`src/rtl/freq_meter_pkg.sv`:
```
// Shared types and helpers for the frequency meter.
// State encoding, gate-range codes and gate-length math.
package freq_meter_pkg;

    typedef enum logic [2:0] {
        IDLE,
        CLEAR,
        GATE,
        SETTLE,
        LATCH
    } state_t;

    localparam logic [1:0] RANGE_10MS  = 2'd0;
    localparam logic [1:0] RANGE_100MS = 2'd1;
    localparam logic [1:0] RANGE_1S    = 2'd2;
    localparam logic [1:0] RANGE_10S   = 2'd3;

    // Gate length in reference-clock cycles for a range code.
    function automatic logic [31:0] gate_cycles(
        input int unsigned clk_freq,
        input logic [1:0]  range
    );
        logic [31:0] w_base;
        w_base = clk_freq / 100;
        unique case (range)
            RANGE_10MS:  gate_cycles = w_base;
            RANGE_100MS: gate_cycles = w_base * 32'd10;
            RANGE_1S:    gate_cycles = w_base * 32'd100;
            RANGE_10S:   gate_cycles = w_base * 32'd1000;
        endcase
    endfunction

endpackage

```
`src/rtl/sync_edge.sv`:
```
// Two-flop synchronizer with a rising-edge pulse.
// Reusable for any flag crossing into the clk domain.
module sync_edge (
    input  logic clk,
    input  logic rst,
    input  logic d_i,
    output logic rise_o
);

    logic r_meta;
    logic r_sync;
    logic r_prev;

    // Shift the async input through two flops, keep one more for edge detect
    always_ff @(posedge clk or posedge rst) begin
        if (rst) begin
            r_meta <= 1'b0;
            r_sync <= 1'b0;
            r_prev <= 1'b0;
        end else begin
            r_meta <= d_i;
            r_sync <= r_meta;
            r_prev <= r_sync;
        end
    end

    assign rise_o = r_sync & ~r_prev;

endmodule

```
`src/rtl/freq_gate_ctrl.sv`:
```
// Gate-time sequencer: clear, gate, settle, latch, then
// hand the result to the readout over valid/ready.
module freq_gate_ctrl
    import freq_meter_pkg::*;
#(
    parameter int unsigned CLK_FREQ      = 50_000_000,
    parameter int unsigned CLR_CYCLES    = 4,
    parameter int unsigned SETTLE_CYCLES = 8
) (
    input  logic       clk,
    input  logic       rst,
    input  logic       start_i,
    input  logic       cont_i,
    input  logic [1:0] range_i,
    input  logic       ovf_i,
    output logic       cnt_clr_o,
    output logic       cnt_en_o,
    output logic       latch_o,
    output logic       result_valid_o,
    input  logic       result_ready_i,
    output logic       ovf_o,
    output logic [1:0] range_o,
    output logic       busy_o
);

    localparam logic [31:0] CLR_LAST    = 32'(CLR_CYCLES - 1);
    localparam logic [31:0] SETTLE_LAST = 32'(SETTLE_CYCLES - 1);

    state_t      r_state;
    logic [31:0] r_timer;
    logic [1:0]  r_range;
    logic        r_sticky;

    logic        w_ovf_rise;
    logic        w_start;
    logic        w_done;
    logic        w_in_window;
    logic [31:0] w_gate_last;

    sync_edge u_ovf_sync (
        .clk    (clk),
        .rst    (rst),
        .d_i    (ovf_i),
        .rise_o (w_ovf_rise)
    );

    assign w_start = (start_i | cont_i)
                   & (~result_valid_o | result_ready_i);

    assign w_done      = (r_timer == 32'd0);
    assign w_in_window = (r_state == GATE) || (r_state == SETTLE);
    assign w_gate_last = gate_cycles(CLK_FREQ, r_range) - 32'd1;

    // Sticky overflow: cleared before each gate, set by edges in the window
    always_ff @(posedge clk or posedge rst) begin
        if (rst) begin
            r_sticky <= 1'b0;
        end else if (r_state == CLEAR) begin
            r_sticky <= 1'b0;
        end else if (w_ovf_rise && w_in_window) begin
            r_sticky <= 1'b1;
        end
    end

    // Measurement sequencer with registered outputs
    always_ff @(posedge clk or posedge rst) begin
        if (rst) begin
            r_state        <= IDLE;
            r_timer        <= 32'd0;
            r_range        <= 2'd0;
            cnt_clr_o      <= 1'b0;
            cnt_en_o       <= 1'b0;
            latch_o        <= 1'b0;
            result_valid_o <= 1'b0;
            ovf_o          <= 1'b0;
            range_o        <= 2'd0;
            busy_o         <= 1'b0;
        end else begin
            latch_o <= 1'b0;
            if (result_valid_o && result_ready_i) begin
                result_valid_o <= 1'b0;
            end
            unique case (r_state)
                IDLE: begin
                    if (w_start) begin
                        r_state   <= CLEAR;
                        r_timer   <= CLR_LAST;
                        r_range   <= range_i;
                        cnt_clr_o <= 1'b1;
                        busy_o    <= 1'b1;
                    end
                end
                CLEAR: begin
                    if (w_done) begin
                        r_state   <= GATE;
                        r_timer   <= w_gate_last;
                        cnt_clr_o <= 1'b0;
                        cnt_en_o  <= 1'b1;
                    end else begin
                        r_timer <= r_timer - 32'd1;
                    end
                end
                GATE: begin
                    if (w_done) begin
                        r_state  <= SETTLE;
                        r_timer  <= SETTLE_LAST;
                        cnt_en_o <= 1'b0;
                    end else begin
                        r_timer <= r_timer - 32'd1;
                    end
                end
                SETTLE: begin
                    if (w_done) begin
                        r_state <= LATCH;
                        latch_o <= 1'b1;
                        ovf_o   <= r_sticky | w_ovf_rise;
                        range_o <= r_range;
                    end else begin
                        r_timer <= r_timer - 32'd1;
                    end
                end
                LATCH: begin
                    r_state        <= IDLE;
                    busy_o         <= 1'b0;
                    result_valid_o <= 1'b1;
                end
                default: begin
                    r_state <= IDLE;
                end
            endcase
        end
    end

endmodule

```
`config.mk`:
```
export PLATFORM = ihp-sg13g2
export DESIGN_NAME = freq_gate_ctrl
export DESIGN_NICKNAME = d
export VERILOG_FILES = /design/src/rtl/freq_meter_pkg.sv /design/src/rtl/sync_edge.sv /design/src/rtl/freq_gate_ctrl.sv
export SDC_FILE = /design/constraint.sdc
export NUM_CORES = 1
export LEC_CHECK = 0
export ABC_AREA = 1
export ABC_CLOCK_PERIOD_IN_PS = 3100
export BUFFER_PORTS_ARGS = -buffer_cell sg13g2_buf_2
export CAP_MARGIN = 20
export CORE_ASPECT_RATIO = 0.8
export CORE_UTILIZATION = 65
export DETAILED_ROUTE_END_ITERATION = 6
export GPL_TIMING_DRIVEN = 0
export PLACE_DENSITY_LB_ADDON = 0.05
export SYNTH_ARGS = -nofsm -noshare
export SYNTH_HDL_FRONTEND = slang
export SYNTH_SLANG_ARGS = --single-unit
```
`constraint.sdc`:
```
create_clock -name clk -period 3.1 [get_ports clk]
set_input_delay 0.465 -clock clk [delete_from_list [all_inputs] [get_ports clk]]
set_output_delay 0.465 -clock clk [all_outputs]
set_load 0.05 [all_outputs]
```
=== Yosys cells after proc, flatten, opt, wreduce, memory -nomap -nowiden ===
Index checks and enable logic that the tools add are counted.
W data, S select, Z words.

* Bits in registers: 49
* Bits in latches: 0
* RAM bits: 0
* Memory bits (read-only): 0
* Output and inout port bits: 8
* Logic and storage cells: 77
* Memories kept: 0

* Add/sub/neg operators: 2
* $mul: 0
* Div/mod/pow operators: 0
* Magnitude comparators: 0
* Equal/unequal tests: 12
* Shifts and indexed selects: 0
* Muxes and demuxes: 23
* Bitwise operators: 7
* Reduce and logical (&&, ||, !) cells: 19

{| class="wikitable"
|+ Operator list
! kind !! count
|-
| $pmux W32 S4 || 2
|-
| $mux W32 || 4
|-
| $sub A32 B1 Y32 const B || 2
|-
| $logic_not A32 Y1 || 1
|-
| $mux W3 || 4
|-
| $pmux W3 S4 || 1
|-
| $ne A2 B2 Y1 const B || 5
|-
| $reduce_bool A2 Y1 || 5
|-
| $mux W1 || 9
|-
| $reduce_and A3 Y1 || 3
|-
| $eq A3 B2 Y1 const B || 2
|-
| $pmux W1 S2 || 3
|-
| $reduce_and A2 Y1 || 3
|-
| $eq A2 B2 Y1 const B || 2
|-
| $reduce_and A4 Y1 || 1
|-
| $reduce_bool A4 Y1 || 1
|-
| $eq A3 B1 Y1 const B || 1
|-
| $eq A3 B3 Y1 const B || 1
|-
| $logic_not A3 Y1 || 1
|-
| $or A1 B1 Y1 || 3
|-
| $and A1 B1 Y1 || 2
|-
| $eq A2 B1 Y1 const B || 1
|-
| $logic_and A1 B1 Y1 || 2
|-
| $logic_not A2 Y1 || 1
|-
| 2 further kinds || 3
|}

=== Depth between registers and ports, before layout ===
Gate-level depths: netlist of run 1.

* Depth in word-level cells: 5
* Mapped depth: 12
* Gate-level depth less buffers: 12

=== Cells and area by module ===
From an unflattened synthesis of run 1, not the netlist that was laid out.

* Cells, all modules: 335
* Area, all modules: 4811.8 um^2

{| class="wikitable"
|+ Modules (own cells, without submodules)
! module !! times used !! cells each !! area an instance (um^2) !! sequential area each (um^2)
|-
| freq_gate_ctrl || 1 || 329 || 4641.2 || 2253.5
|-
| sync_edge || 1 || 6 || 170.6 || 147.0
|}

=== Worst setup path before layout of run 1 ===
No wires, ideal clock.

* Path type: register to register
* Start: reg r_timer[0]
* End: reg r_timer[29]
* Setup time: 0.128 ns
* Arrival time: 1.384 ns
* Required time: 2.972 ns
* Setup slack: 1.588 ns
* Cell stages (with the launch flop): 12
* Period minus slack after synthesis: 1.512 ns
* Path through: dfrbpq_1 -> nor2_2 -> nand4_1 -> nor3_2 -> nand4_1 -> nor3_2 -> nand2_2 -> nand2_2 -> buf_8 -> buf_8 -> nand2_1 -> o21ai_1

* Word-level cells in the longest chain between the ends: 3
* Elaborated cells between the ends (all ways): 8

{| class="wikitable"
|+ Ends and longest elaborated chain
! what !! RTL line !! source
|-
| from (decl) || freq_gate_ctrl.sv:30 || <nowiki>logic [31:0] r_timer;</nowiki>
|-
| from (signal assigned) || freq_gate_ctrl.sv:96 || <nowiki>r_timer <= w_gate_last;</nowiki>
|-
| from (signal assigned) || freq_gate_ctrl.sv:100 || <nowiki>r_timer <= r_timer - 32'd1;</nowiki>
|-
| from (signal assigned) || freq_gate_ctrl.sv:109 || <nowiki>r_timer <= r_timer - 32'd1;</nowiki>
|-
| $sub A32 B1 Y32 / $logic_not A32 Y1 (equally long branches) || -- ||
|-
| $mux W32, or another cell as far along || freq_gate_ctrl.sv:113 || <nowiki>if (w_done) begin</nowiki>
|-
| $pmux W32 S4 / $reduce_and A3 Y1 (equally long branches) || -- ||
|}

Several ways; a longest one is shown, not always the timed one. The select of a mux whose other input is x is not followed.
A chain may end at the register's enable or synchronous reset.

=== Final worst setup path of run 1 ===
* Start: reg r_timer[0]
* End: reg r_timer[0]

Same word-level chain as after synthesis.

==> key figures, run 1 <==
Placement
  • Detailed Place HPWL: about 6.4 mm
  • Port-buffer cells: 15
  • Pre-CTS setup slack: approximately 0.64 ns
  • Gpl congestion: approximately 0.47
  • Placed cells: around 360

Final layout
  • FF+latch area: approximately 2400 um2
  • Post-route insts no fill: between 300 and 400
  • Area growth, synth to finish: 8.79%
  • Fillers: about 310
  • Final core utilization: between 70% and 80%
  • Area of the multi-input gates: 2070 um2
  • N_diodes: 0
  • Share of cells above drive strength 1: between 10% and 20%
  • Nets: ~380

Critical path
  • CP Launch Type: flop
  • Depth of the worst register-to-register path: 13
  • Crit-path max FO: 8
  • CP arrival: 2.58 ns
  • WS Path Type: flop to flop
  • Worst Setup End Kind: flop
  • Worst r2r src: r_timer[0]
  • Critical Path RT: about 3.2 ns
  • R2r setup slk: between 0.6 and 0.7 ns
  • Reg-to-Reg End: r_timer[0]

Clock tree
  • Max Buffers Root-to-Sink: 2
  • Setup Fix Bufs, Post-CTS: 0
  • Sink Count: 49
  • Clock transition at path regs: around 0.050 ns
  • Post_cts resized: 0
  • H-tree depth: 3
  • CTS root buf: buf_4
  • Hold-fix buffers at CTS: 0
  • Num CTS Buffers: 9
  • Clk Latency, worst-skew pair: 0.24 ns
  • CTS tree: done

Floorplan
  • Die height: roughly 110 um
  • Core Box Area: 6860 um2
  • IO Pins: 16
  • Die ar.: between 10000 and 15000 um2
  • Tapcell Cnt: 0
  • Die Wd: 131 um
  • Initial Util: 69.8%
  • Core Rows: 19

STA
  • Final setup vio count: 0
  • Final period util: ~79%
  • Final Max Slew Viols: 0
  • Hold Violations, Final: 0
  • Final hold slack: around 0.20 ns
  • Minimum clock period: roughly 2.5 ns
  • Total negative slack: 0 ns
  • Slew of the pin with the lowest slew margin: approximately 0.27 ns
  • PnR worst setup slack: 0.637 ns
  • RSZ-0062 raised after global routing: false
  • Worst Skew: roughly 0.0088 ns
  • Max-slew headroom: about nine tenths
  • Fmax achieved: just over 0.4 GHz
  • Max-fanout violation count: 0

Hold path
  • Worst Hold End: u_ovf_sync.r_sync
  • Hold Path Class: flop to flop
  • Worst Hold Path Cells: 0
  • Worst min-delay path startpoint: u_ovf_sync.r_meta

GRT
  • Largest net degree at the start of global routing: 9
  • Global route overflow: 0
  • GRT Total Usage: approximately 8.5%
  • Antenna violations before repair: 0
  • First-pass GRT wire length: roughly 14 mm
  • Vias in the first global route: 2264

Route
  • Wire length per cell: roughly 22 um
  • Drt drc: 0
  • Detail Route Antenna Nets: 0
  • Vias/cell: 5.97
  • Wirelength, routed: approximately 8.2 mm
  • DR pass1 iterations: 4
  • Via count: ~2300
  • Initial DRC count: 97

Synth
  • Dominant cell type by area after synthesis: dfrbpq_1
  • Synth top area share: roughly half
  • Avg Cell Area, Syn: 14.4 um2
  • Synth Cell Area: 4790 um2
  • Post-synthesis sequential area ratio: approximately 50%
  • Yosys reg bits: a little under 50
  • Cell count after synthesis: between 300 and 400
  • Netlist cell types: 27
  • Synth top area cells: dfrbpq_1, nand2_1, o21ai_1
  • Post-synthesis net count: about 340
  • Yosys warns: 1

Power
  • Maximum vdd drop: between 1500 and 2000 uV
  • Pwr Density: 205 nW/um2
  • Leak Pwr: around 130 nW

Run status
  • Run status: finished, final reports clean

Run
  • MaxCap Viol Count: 0
[report_power, final]
group	switching (mW)	total (mW)	internal, mW
combinational	0.0105	0.0151	0.00459
clock	0.140	0.253	0.114
sequential	0.000401	0.799	0.798
[worst max path at each step]
stage | to | start | cells after the start
after global routing | r_timer[0] | r_timer[0] | 13
after global placement | r_timer[12] | r_timer[11] | 11
after detailed placement | r_timer[0] | r_timer[0] | 13
after floorplan | busy_o | rst | 1
final | r_timer[0] | r_timer[0] | 13
after CTS | r_timer[0] | r_timer[0] | 13
[synthesized netlist by cell type, drive strengths merged]
cell type,instances
a21o,2
a21oi,22
and2,5
buf,4
dfrbpq,49
inv,45
mux2,1
nand2,75
nand2b,7
nand3,26
nand3b,3
nand4,4
nor2,34
nor2b,6
nor3,10
nor4,4
o21ai,32
xnor2,3
xor2,1
[layer usage]
layer | up-vias | track usage [%] | wire length (um)
Metal1 | 1212 | - | -
Metal2 | 961 | 21.7 | 4010
Metal3 | 90 | 13.4 | 3610
Metal4 | 5 | 0 | 500
Metal5 | - | 0 | 55
[cell families (layout without fill, tap and decap cells)]
group                     Yosys count  in the layout  synth area share [%]
muxes                               1              1                 0.379
xor gates and xnor gates            4              4                  1.21
buffers and inverters              49             96                  6.67
and+or+nand+nor                   174            174                  30.5
AOI/OAI and AO/OA                  56             56                  11.1
DFF                                49             49                  50.1
[cell usage in the layout (no fill, tap or decap)]
cell and instances:
buf_8 2, xnor2_1 3, nand3b_1 3, a21oi_1 19
nand3_1 26, inv_2 2, mux2_1 1, a21oi_2 3
nand4_1 4, nor2b_2 2, o21ai_1 32, xor2_1 1
buf_2 16, nand2_1 71, nor4_1 4, nor3_2 4
nor2_2 1, buf_1 16, nor2_1 33, nor3_1 6
buf_4 10, dfrbpq_1 49, nand2_2 4, and2_1 5
a21o_1 2, inv_1 50, nor2b_1 4, nand2b_1 7
[critical path, cell delays in order, from the launching register on]
cell      delay (ns)
dfrbpq_1        0.21
nor2_2          0.11
nand4_1         0.19
nor3_2          0.21
nand4_1         0.24
nor3_2          0.27
nand2_2         0.25
nand2_2         0.10
buf_8           0.09
buf_1           0.20
buf_8           0.14
buf_1           0.19
nand2_1         0.10
nand2b_1        0.05
[layout make-up]
cell class	count	share of cell area [%]
Inverter	45	4.77
Buffer	4	1.36
Clock inverter	7	0.731
Multi-Input combinational cell	235	39.7
Timing Repair Buffer	31	4.84
Clock buffer	9	2.51
Sequential cell	49	46.1
[metrics by stage]
step	instance area (um2)	total power, mW
after global placement	4920	0.822
final	5210	1.07
after detailed placement	5040	0.824
after CTS	5210	1.07
after global routing	5210	1.10
after floorplan	4790	0.816
[sequential cells by signal, indices dropped and copies added (netlist names), 2 cells and up]
signal and count:
r_timer 32, r_state 3, r_range 2, range_o 2
Note: power is estimated with default switching activity, not from simulation.
==> run 2: changes to the inputs <==
--- a/config.mk
+++ b/config.mk
@@ -5,12 +5,12 @@
 export SDC_FILE = /design/constraint.sdc
 export NUM_CORES = 1
 export LEC_CHECK = 0
-export ABC_AREA = 1
-export ABC_CLOCK_PERIOD_IN_PS = 3100
+export ABC_AREA = 0
+export ABC_CLOCK_PERIOD_IN_PS = 2400
 export BUFFER_PORTS_ARGS = -buffer_cell sg13g2_buf_2
 export CAP_MARGIN = 20
 export CORE_ASPECT_RATIO = 0.8
-export CORE_UTILIZATION = 65
+export CORE_UTILIZATION = 60
 export DETAILED_ROUTE_END_ITERATION = 6
 export GPL_TIMING_DRIVEN = 0
 export PLACE_DENSITY_LB_ADDON = 0.05
==> constraint.sdc (replaced) <==
create_clock -name clk -period 2.4 [get_ports clk]
set_input_delay 0.36 -clock clk [delete_from_list [all_inputs] [get_ports clk]]
set_output_delay 0.36 -clock clk [all_outputs]
set_load 0.05 [all_outputs]
==> run 2 against run 1 <==
Net effect: via count rose by 8.2%; register-to-register slack got worse by 0.45 ns; flip-flop and latch count did not move.
==> key figures, run 2 <==
Clock tree
  • Clk Latency, worst-skew pair: 0.24 ns (about the same)
  • Num CTS Buffers: 9 (unchanged)
  • Max Buffers Root-to-Sink: 2 (unchanged)
  • Post_cts resized: 0 (unchanged)
  • CTS tree: done (unchanged)
  • Sink Count: 49 (unchanged)
  • H-tree depth: 3 (unchanged)
  • CTS root buf: buf_4 (unchanged)
  • Clock transition at path regs: 0.05 ns (about the same)
  • Setup Fix Bufs, Post-CTS: 0 (unchanged)
  • Hold-fix buffers at CTS: 0 (unchanged)

Synth
  • Post-synthesis compound-gate area fraction: 15.0% (was 11.1%)
  • Post-synthesis sequential area ratio: 49.6% (was 50.1%)
  • XOR/XNOR share of the synthesized area: 0.600% (was 1.21%)
  • Avg Cell Area, Syn: 15.5 um2 (was 14.4 um2)
  • Post-synthesis net count: 321 (was 341)
  • Netlist cell types: 32 (was 27)
  • Main synth FF type: dfrbpq_1 (unchanged)
  • Dominant cell type by area after synthesis: dfrbpq_1 (unchanged)
  • Synth top area cells: dfrbpq_1, o21ai_1, nand2_1 (was dfrbpq_1, nand2_1, o21ai_1)
  • Yosys reg bits: 49 (unchanged)
  • Combinational family with the most area after synthesis: simple AND/OR/NAND/NOR gates (unchanged)
  • Yosys warns: 1 (unchanged)
  • Synth top area share: 49.6% (was 50.1%)
  • Post-synthesis mux area share: 1.50% (was 0.379%)
  • Synth Cell Area: 4840 um2 (was 4790 um2)
  • Most common cell in the synthesized netlist: dfrbpq_1 (was nand2_1)
  • Most frequent cells after synthesis: dfrbpq_1, nand2_1, nor2_1, o21ai_1, nand3_1 (was nand2_1, dfrbpq_1, inv_1)
  • Post-synthesis simple-gate area fraction: 29.3% (was 30.5%)
  • Cell count after synthesis: 313 (was 333)

Final layout
  • Most frequent cells in the layout: dfrbpq_1, nand2_1, nor2_1, o21ai_1, buf_1 (was nand2_1, inv_1, dfrbpq_1)
  • Final Instance Area: 5290 um2 (was 5210 um2)
  • Area growth, synth to finish: 9.45% (was 8.79%)
  • Top reg by flops: r_timer (unchanged)
  • Number of flip-flops in the largest register: 32 (unchanged)
  • Biggest registers after layout: r_timer: 32 flops, r_state: 3 flops (unchanged)
  • Share of cells above drive strength 1: 10.4% (was 11.6%)
  • Nets: 368 (was 383)
  • N_diodes: 0 (unchanged)
  • Commonest non-fill, non-tap cell in the layout: dfrbpq_1 (was nand2_1)

GRT
  • Vias in the first global route: 2475 (was 2264)
  • Largest net degree at the start of global routing: 9 (unchanged)
  • Global route overflow: 0 (unchanged)
  • Antenna violations before repair: 0 (unchanged)
  • GRT Total Usage: 8.69% (was 8.48%)
  • First-pass GRT wire length: 15.4 mm (was 13.7 mm)

STA
  • Fmax achieved: 0.452 GHz (was 0.406 GHz)
  • Max-slew headroom: 85.4% (was 89.1%)
  • Final period util: 92.2% (was 79.5%)
  • Worst Skew: 0.00623 ns (was 0.00876 ns)
  • Minimum clock period: 2.21 ns (was 2.46 ns)
  • Final setup vio count: 0 (unchanged)
  • Final Max Slew Viols: 0 (unchanged)
  • Total negative slack: 0 ns (unchanged)
  • Hold Violations, Final: 0 (unchanged)
  • Max-fanout violation count: 0 (unchanged)
  • RSZ-0062 raised after global routing: false (unchanged)
  • Slew of the pin with the lowest slew margin: 0.366 ns (was 0.275 ns)
  • PnR worst setup slack: 0.186 ns (was 0.637 ns)

Floorplan
  • Tapcell Cnt: 0 (unchanged)
  • IO Pins: 16 (unchanged)
  • Core Box Area: 7550 um2 (was 6860 um2)
  • Die height: 115 um (was 112 um)
  • Core Rows: 20 (was 19)
  • Initial Util: 64.1% (was 69.8%)
  • Die ar.: 15600 um2 (was 14600 um2)
  • Die Wd: 135 um (was 131 um)

Critical path
  • CP Launch Type: flop (unchanged)
  • Crit-path max FO: 8 (unchanged)
  • Slowest stage delay, CP: 0.26 ns (was 0.27 ns)
  • WS Path Type: flop to flop (unchanged)
  • Critical Path RT: 2.50 ns (was 3.22 ns)
  • Critical path cell sequence: nor4_1, nand3_1, buf_1, buf_1, nor3_1, a21o_1, buf_2, buf_1, buf_4, buf_1, a21oi_1, a21oi_1 (was nor2_2, nand4_1, nor3_2, nand4_1, nor3_2, nand2_2, nand2_2, buf_8, buf_1, buf_8, buf_1, nand2_1, nand2b_1)
  • Worst Setup End Kind: flop (unchanged)
  • CP arrival: 2.32 ns (was 2.58 ns)
  • Most common cell on crit path: buf_1
  • Slowest cell on crit path: nor4_1 (was nor3_2)

Placement
  • Gpl congestion: 0.455 (was 0.467)
  • Detailed Place HPWL: 7.23 mm (was 6.38 mm)
  • Placed inst area: 5130 um2 (was 5040 um2)
  • Port-buffer cells: 15 (unchanged)
  • Pre-CTS setup slack: 0.229 ns (was 0.643 ns)

Route
  • Detail Route Antenna Nets: 0 (unchanged)
  • Initial DRC count: 108 (was 97)
  • Wire length per cell: 25.8 um (was 21.5 um)
  • Metal3 routed WL: 4.39 mm (was 3.61 mm)
  • Drt drc: 0 (unchanged)
  • Vias/cell: 6.72 (was 5.97)
  • Via count: 2454 (was 2268)
  • Wl on Metal2: 4.47 mm (was 4.01 mm)
  • DR pass1 iterations: 4 (unchanged)
  • Metal4 wire length: 439 um (was 500 um)
  • Wirelength, routed: 9.43 mm (was 8.18 mm)

Power
  • Maximum vdd drop: 2780 uV (was 1630 uV)
  • Total power: 1.40 mW (was 1.07 mW)
  • Leak Pwr: 166 nW (was 133 nW)
  • Pwr Density: 264 nW/um2 (was 205 nW/um2)

Hold path
  • Hold Path Class: flop to flop (unchanged)

Run
  • MaxCap Viol Count: 0 (unchanged)

Run status
  • Run status: finished, final reports clean (unchanged)
[run 2: cell count changes after synthesis, moves of 4 or more]
cell / change
or2_1: +6
buf_2: +4
nand2_1: -35
buf_1: +8
nor3_1: +11
nand2_2: -4
a21o_1: +8
nor4_2: +4
inv_1: -29
a22oi_1: +5
nor4_1: +4
[run 2: report_power, final]
part           total, mW  switching (mW)  internal [mW]
sequential          1.05         0.00209           1.05
combinational     0.0262          0.0178        0.00838
clock              0.326           0.179          0.147
total               1.40           0.198           1.20
[run 2: layer usage]
layer   part of all wire (%)  track usage (%)
Metal4                   4.7            0.374
Metal5                   1.3            0.259
Metal3                    47             15.0
Metal2                    47             19.4
[run 2: metrics by stage]
stage	std cells	hold WS [ns]	util, %
after detailed placement	349	0.200	67.9
after floorplan	313	0.184	-
after CTS	365	0.204	70.1
after global placement	328	0.185	65.9
final	365	0.206	70.1
after global routing	365	0.182	70.1
[run 2: kinds of logic after synthesis]
| logic type | Yosys count |
|---|---|
| buf+inv | 28 |
| flops | 49 |
| simple gates | 157 |
| compound gates | 73 |
| xor+xnor | 2 |
| mux | 4 |
[run 2: worst paths after layout]
path | from | to | slack, ns | cells after the start
max in group asynchronous | rst | latch_o | 1.33 | 5
worst max register to register | r_timer[10] | r_timer[29] | 0.19 | 12
min in group asynchronous | rst | r_timer[7] | 0.52 | 3
worst min register to register | u_ovf_sync.r_meta | u_ovf_sync.r_sync | 0.21 | 0
worst min-delay path | u_ovf_sync.r_meta | u_ovf_sync.r_sync | 0.21 | 0
worst max-delay path | r_timer[10] | r_timer[29] | 0.19 | 12
[run 2: layout make-up]
| class | instances | area, um2 |
|---|---|---|
| clock buffer | 9 | 131 |
| clock inverter | 7 | 38.1 |
| fill | 369 | 2250 |
| sequential | 49 | 2400 |
| inverter | 14 | 76.2 |
| buffer | 14 | 118 |
| multi-input combinational | 236 | 2240 |
| timing repair buffer | 36 | 288 |
[run 2: worst max-delay path: cells and delay by family (launching register included)]
family,cells,cell delay (ns)
AOI/OAI and AO/OA,3,0.35
and+or+nand+nor,3,0.60
DFF,1,0.20
buffers and inverters,6,0.94
==> run 3: changes to the inputs <==
--- a/config.mk
+++ b/config.mk
@@ -9,11 +9,14 @@
 export ABC_CLOCK_PERIOD_IN_PS = 2400
 export BUFFER_PORTS_ARGS = -buffer_cell sg13g2_buf_2
 export CAP_MARGIN = 20
+export CELL_PAD_IN_SITES_DETAIL_PLACEMENT = 1
+export CELL_PAD_IN_SITES_GLOBAL_PLACEMENT = 1
 export CORE_ASPECT_RATIO = 0.8
-export CORE_UTILIZATION = 60
+export CORE_UTILIZATION = 48
 export DETAILED_ROUTE_END_ITERATION = 6
 export GPL_TIMING_DRIVEN = 0
 export PLACE_DENSITY_LB_ADDON = 0.05
+export SKIP_CTS_REPAIR_TIMING = 1
 export SYNTH_ARGS = -nofsm -noshare
 export SYNTH_HDL_FRONTEND = slang
 export SYNTH_SLANG_ARGS = --single-unit
==> run 3 against run 2 <==
Net effect: worst setup slack better by 0.14 ns; critical path depth unchanged; maximum frequency rose by 6.9%; clock skew increased by 0.0027 ns; first-iteration DRC count grew 39%; global-route usage shrank 0.21 points; via count increased by 0.94%; non-clock buffer count is 3 higher; total power rose by 0.79%; critical path type unchanged.
==> key figures, run 3 (synthesized netlist as in run 2, its figures left out) <==
Floorplan
  • Die Wd: 147 um (was 135 um)
  • Die ar.: 18400 um2 (was 15600 um2)
  • Die height: 125 um (was 115 um)
  • Tapcell Cnt: 0 (unchanged)
  • Core Rows: 23 (was 20)
  • Core Box Area: 9720 um2 (was 7550 um2)
  • IO Pins: 16 (unchanged)
  • Initial Util: 49.7% (was 64.1%)

Power
  • Pint: 1.20 mW (about the same)
  • Pwr Density: 265 nW/um2 (was 264 nW/um2)
  • Gate power share: 1.9% (about the same)
  • Flop pwr share: 74.2% (was 74.9%)
  • Maximum vdd drop: 3200 uV (was 2780 uV)
  • Leak Pwr: 262 nW (was 166 nW)
  • Power share of the clock group: 23.9% (was 23.3%)
  • Total power: 1.41 mW (was 1.40 mW)
  • Net Sw Frac: 14.9% (was 14.2%)
  • P_sw: 0.210 mW (was 0.198 mW)

Route
  • Drt drc: 0 (unchanged)
  • Wirelength, routed: 10.8 mm (was 9.43 mm)
  • DR pass1 iterations: 4 (unchanged)
  • Detail Route Antenna Nets: 0 (unchanged)
  • Vias/cell: 6.73 (was 6.72)
  • Initial DRC count: 150 (was 108)
  • Via count: 2477 (was 2454)
  • Wire length per cell: 29.3 um (was 25.8 um)

Final layout
  • Post-route insts no fill: 368 (was 365)
  • Most frequent cells in the layout: dfrbpq_1, nand2_1, nor2_1, o21ai_1, buf_1 (unchanged)
  • Fillers: 673 (was 369)
  • Area growth, synth to finish: 10.0% (was 9.45%)
  • Area of the multi-input gates: 2240 um2 (unchanged)
  • Nets: 371 (was 368)
  • FF+latch area: 2400 um2 (unchanged)
  • N_diodes: 0 (unchanged)
  • Top reg by flops: r_timer (unchanged)
  • Share of cells above drive strength 1: 11.1% (was 10.4%)
  • Commonest non-fill, non-tap cell in the layout: dfrbpq_1 (unchanged)
  • Final Instance Area: 5320 um2 (was 5290 um2)
  • Biggest registers after layout: r_timer: 32 flops, r_state: 3 flops (unchanged)
  • Number of flip-flops in the largest register: 32 (unchanged)

STA
  • Total negative slack: 0 ns (unchanged)
  • Max-fanout violation count: 0 (unchanged)
  • Max-slew headroom: 84.5% (was 85.4%)
  • Final Max Slew Viols: 0 (unchanged)
  • Slew of the pin with the lowest slew margin: 0.389 ns (was 0.366 ns)
  • Hold Violations, Final: 0 (unchanged)
  • Worst Skew: 0.00895 ns (was 0.00623 ns)
  • Final setup vio count: 0 (unchanged)
  • Final hold slack: 0.201 ns (was 0.206 ns)
  • Minimum clock period: 2.07 ns (was 2.21 ns)
  • Final period util: 86.3% (was 92.2%)
  • Fmax achieved: 0.483 GHz (was 0.452 GHz)
  • RSZ-0062 raised after global routing: false (unchanged)

Critical path
  • Critical path cell sequence: nor4_1, nand3_1, buf_1, buf_1, nor3_1, buf_2, buf_2, nor2_2, buf_2, buf_1, o21ai_1, nand2_1 (was nor4_1, nand3_1, buf_1, buf_1, nor3_1, a21o_1, buf_2, buf_1, buf_4, buf_1, a21oi_1, a21oi_1)
  • Slowest stage delay, CP: 0.22 ns (was 0.26 ns)
  • Slowest cell on crit path: nor4_1 (unchanged)
  • Worst Setup End Kind: flop (unchanged)
  • CP top delay family: buffers and inverters (unchanged)
  • Crit-path max FO: 8 (unchanged)
  • Count of buffer and inverter cells on the critical path: 6 (unchanged)
  • CP arrival: 2.19 ns (was 2.32 ns)
  • WS Path Type: flop to flop (unchanged)
  • CP Launch Type: flop (unchanged)
  • Critical Path RT: 2.52 ns (was 2.50 ns)

Placement
  • Port-buffer cells: 15 (unchanged)
  • Gpl congestion: 0.436 (was 0.455)
  • Placed cells: 350 (was 349)
  • Detailed Place HPWL: 8.35 mm (was 7.23 mm)
  • Placed inst area: 5130 um2 (about the same)

GRT
  • Vias in the first global route: 2621 (was 2475)
  • Largest net degree at the start of global routing: 9 (unchanged)
  • First-pass GRT wire length: 17.6 mm (was 15.4 mm)
  • Antenna violations before repair: 0 (unchanged)
  • Global route overflow: 0 (unchanged)
  • GRT Total Usage: 8.47% (was 8.69%)

Clock tree
  • Num CTS Buffers: 9 (unchanged)
  • Max Buffers Root-to-Sink: 2 (unchanged)
  • Clock transition at path regs: 0.05 ns (about the same)
  • CTS root buf: buf_4 (unchanged)
  • CTS tree: done (unchanged)
  • H-tree depth: 3 (unchanged)
  • Clk Latency, worst-skew pair: 0.24 ns (about the same)
  • Sink Count: 49 (unchanged)

Run
  • MaxCap Viol Count: 0 (unchanged)

Hold path
  • Hold Path Class: flop to flop (unchanged)

Run status
  • Run status: finished, final reports clean (unchanged)
[run 3: per-layer routing]
layer	global-route usage, %	wire length (um)	share of wire, %
Metal2	20.6	5440	50
Metal3	14.0	5000	46
Metal4	0	342	3.2
Metal5	0	0	0
[run 3: worst register-to-register path: cells and delay by family, from the launching register on]
kind | cells | stage delay [ns]
AND/OR/NAND/NOR | 5 | 0.77
buffers and inverters | 6 | 0.87
flip-flops | 1 | 0.20
AO/OA/AOI/OAI | 1 | 0.14
[run 3: worst paths after layout]
check	from	endpoint	slack (ns)	cells after the start
max	r_timer[10]	r_timer[8]	0.33	12
min	u_ovf_sync.r_meta	u_ovf_sync.r_sync	0.20	0
max reg2reg	r_timer[10]	r_timer[8]	0.33	12
min reg2reg	u_ovf_sync.r_meta	u_ovf_sync.r_sync	0.20	0
max in group asynchronous	rst	range_o[0]	1.37	5
min in group asynchronous	rst	r_timer[24]	0.53	3
[run 3: area by class of cell]
type / count / area share (%)
clock buffers: 9 / 2.45
repair buffers: 39 / 5.93
flip-flops and latches: 49 / 45.1
multi-input cells: 236 / 42.1
plain buffers: 14 / 2.22
clock inverters: 7 / 0.716
inverters: 14 / 1.43
[run 3: power by group through the flow]
stage	Sequential [mW]	Combinational (mW)	Clock, mW
6_report	1.05	0.0268	0.337
3_5_place_dp	1.06	0.0272	0
4_1_cts	1.05	0.0273	0.346
5_1_grt	1.04	0.0300	0.384
2_1_floorplan	1.06	0.0140	0
3_3_place_gp	1.06	0.0227	0
[run 3: through the flow]
step | utilization [%] | setup slack [ns]
floorplan | - | 0.943
global placement | 51.1 | 0.550
detailed placement | 52.8 | 0.123
CTS | 54.5 | 0.0740
global route | 54.7 | 0.103
finish | 54.7 | 0.328
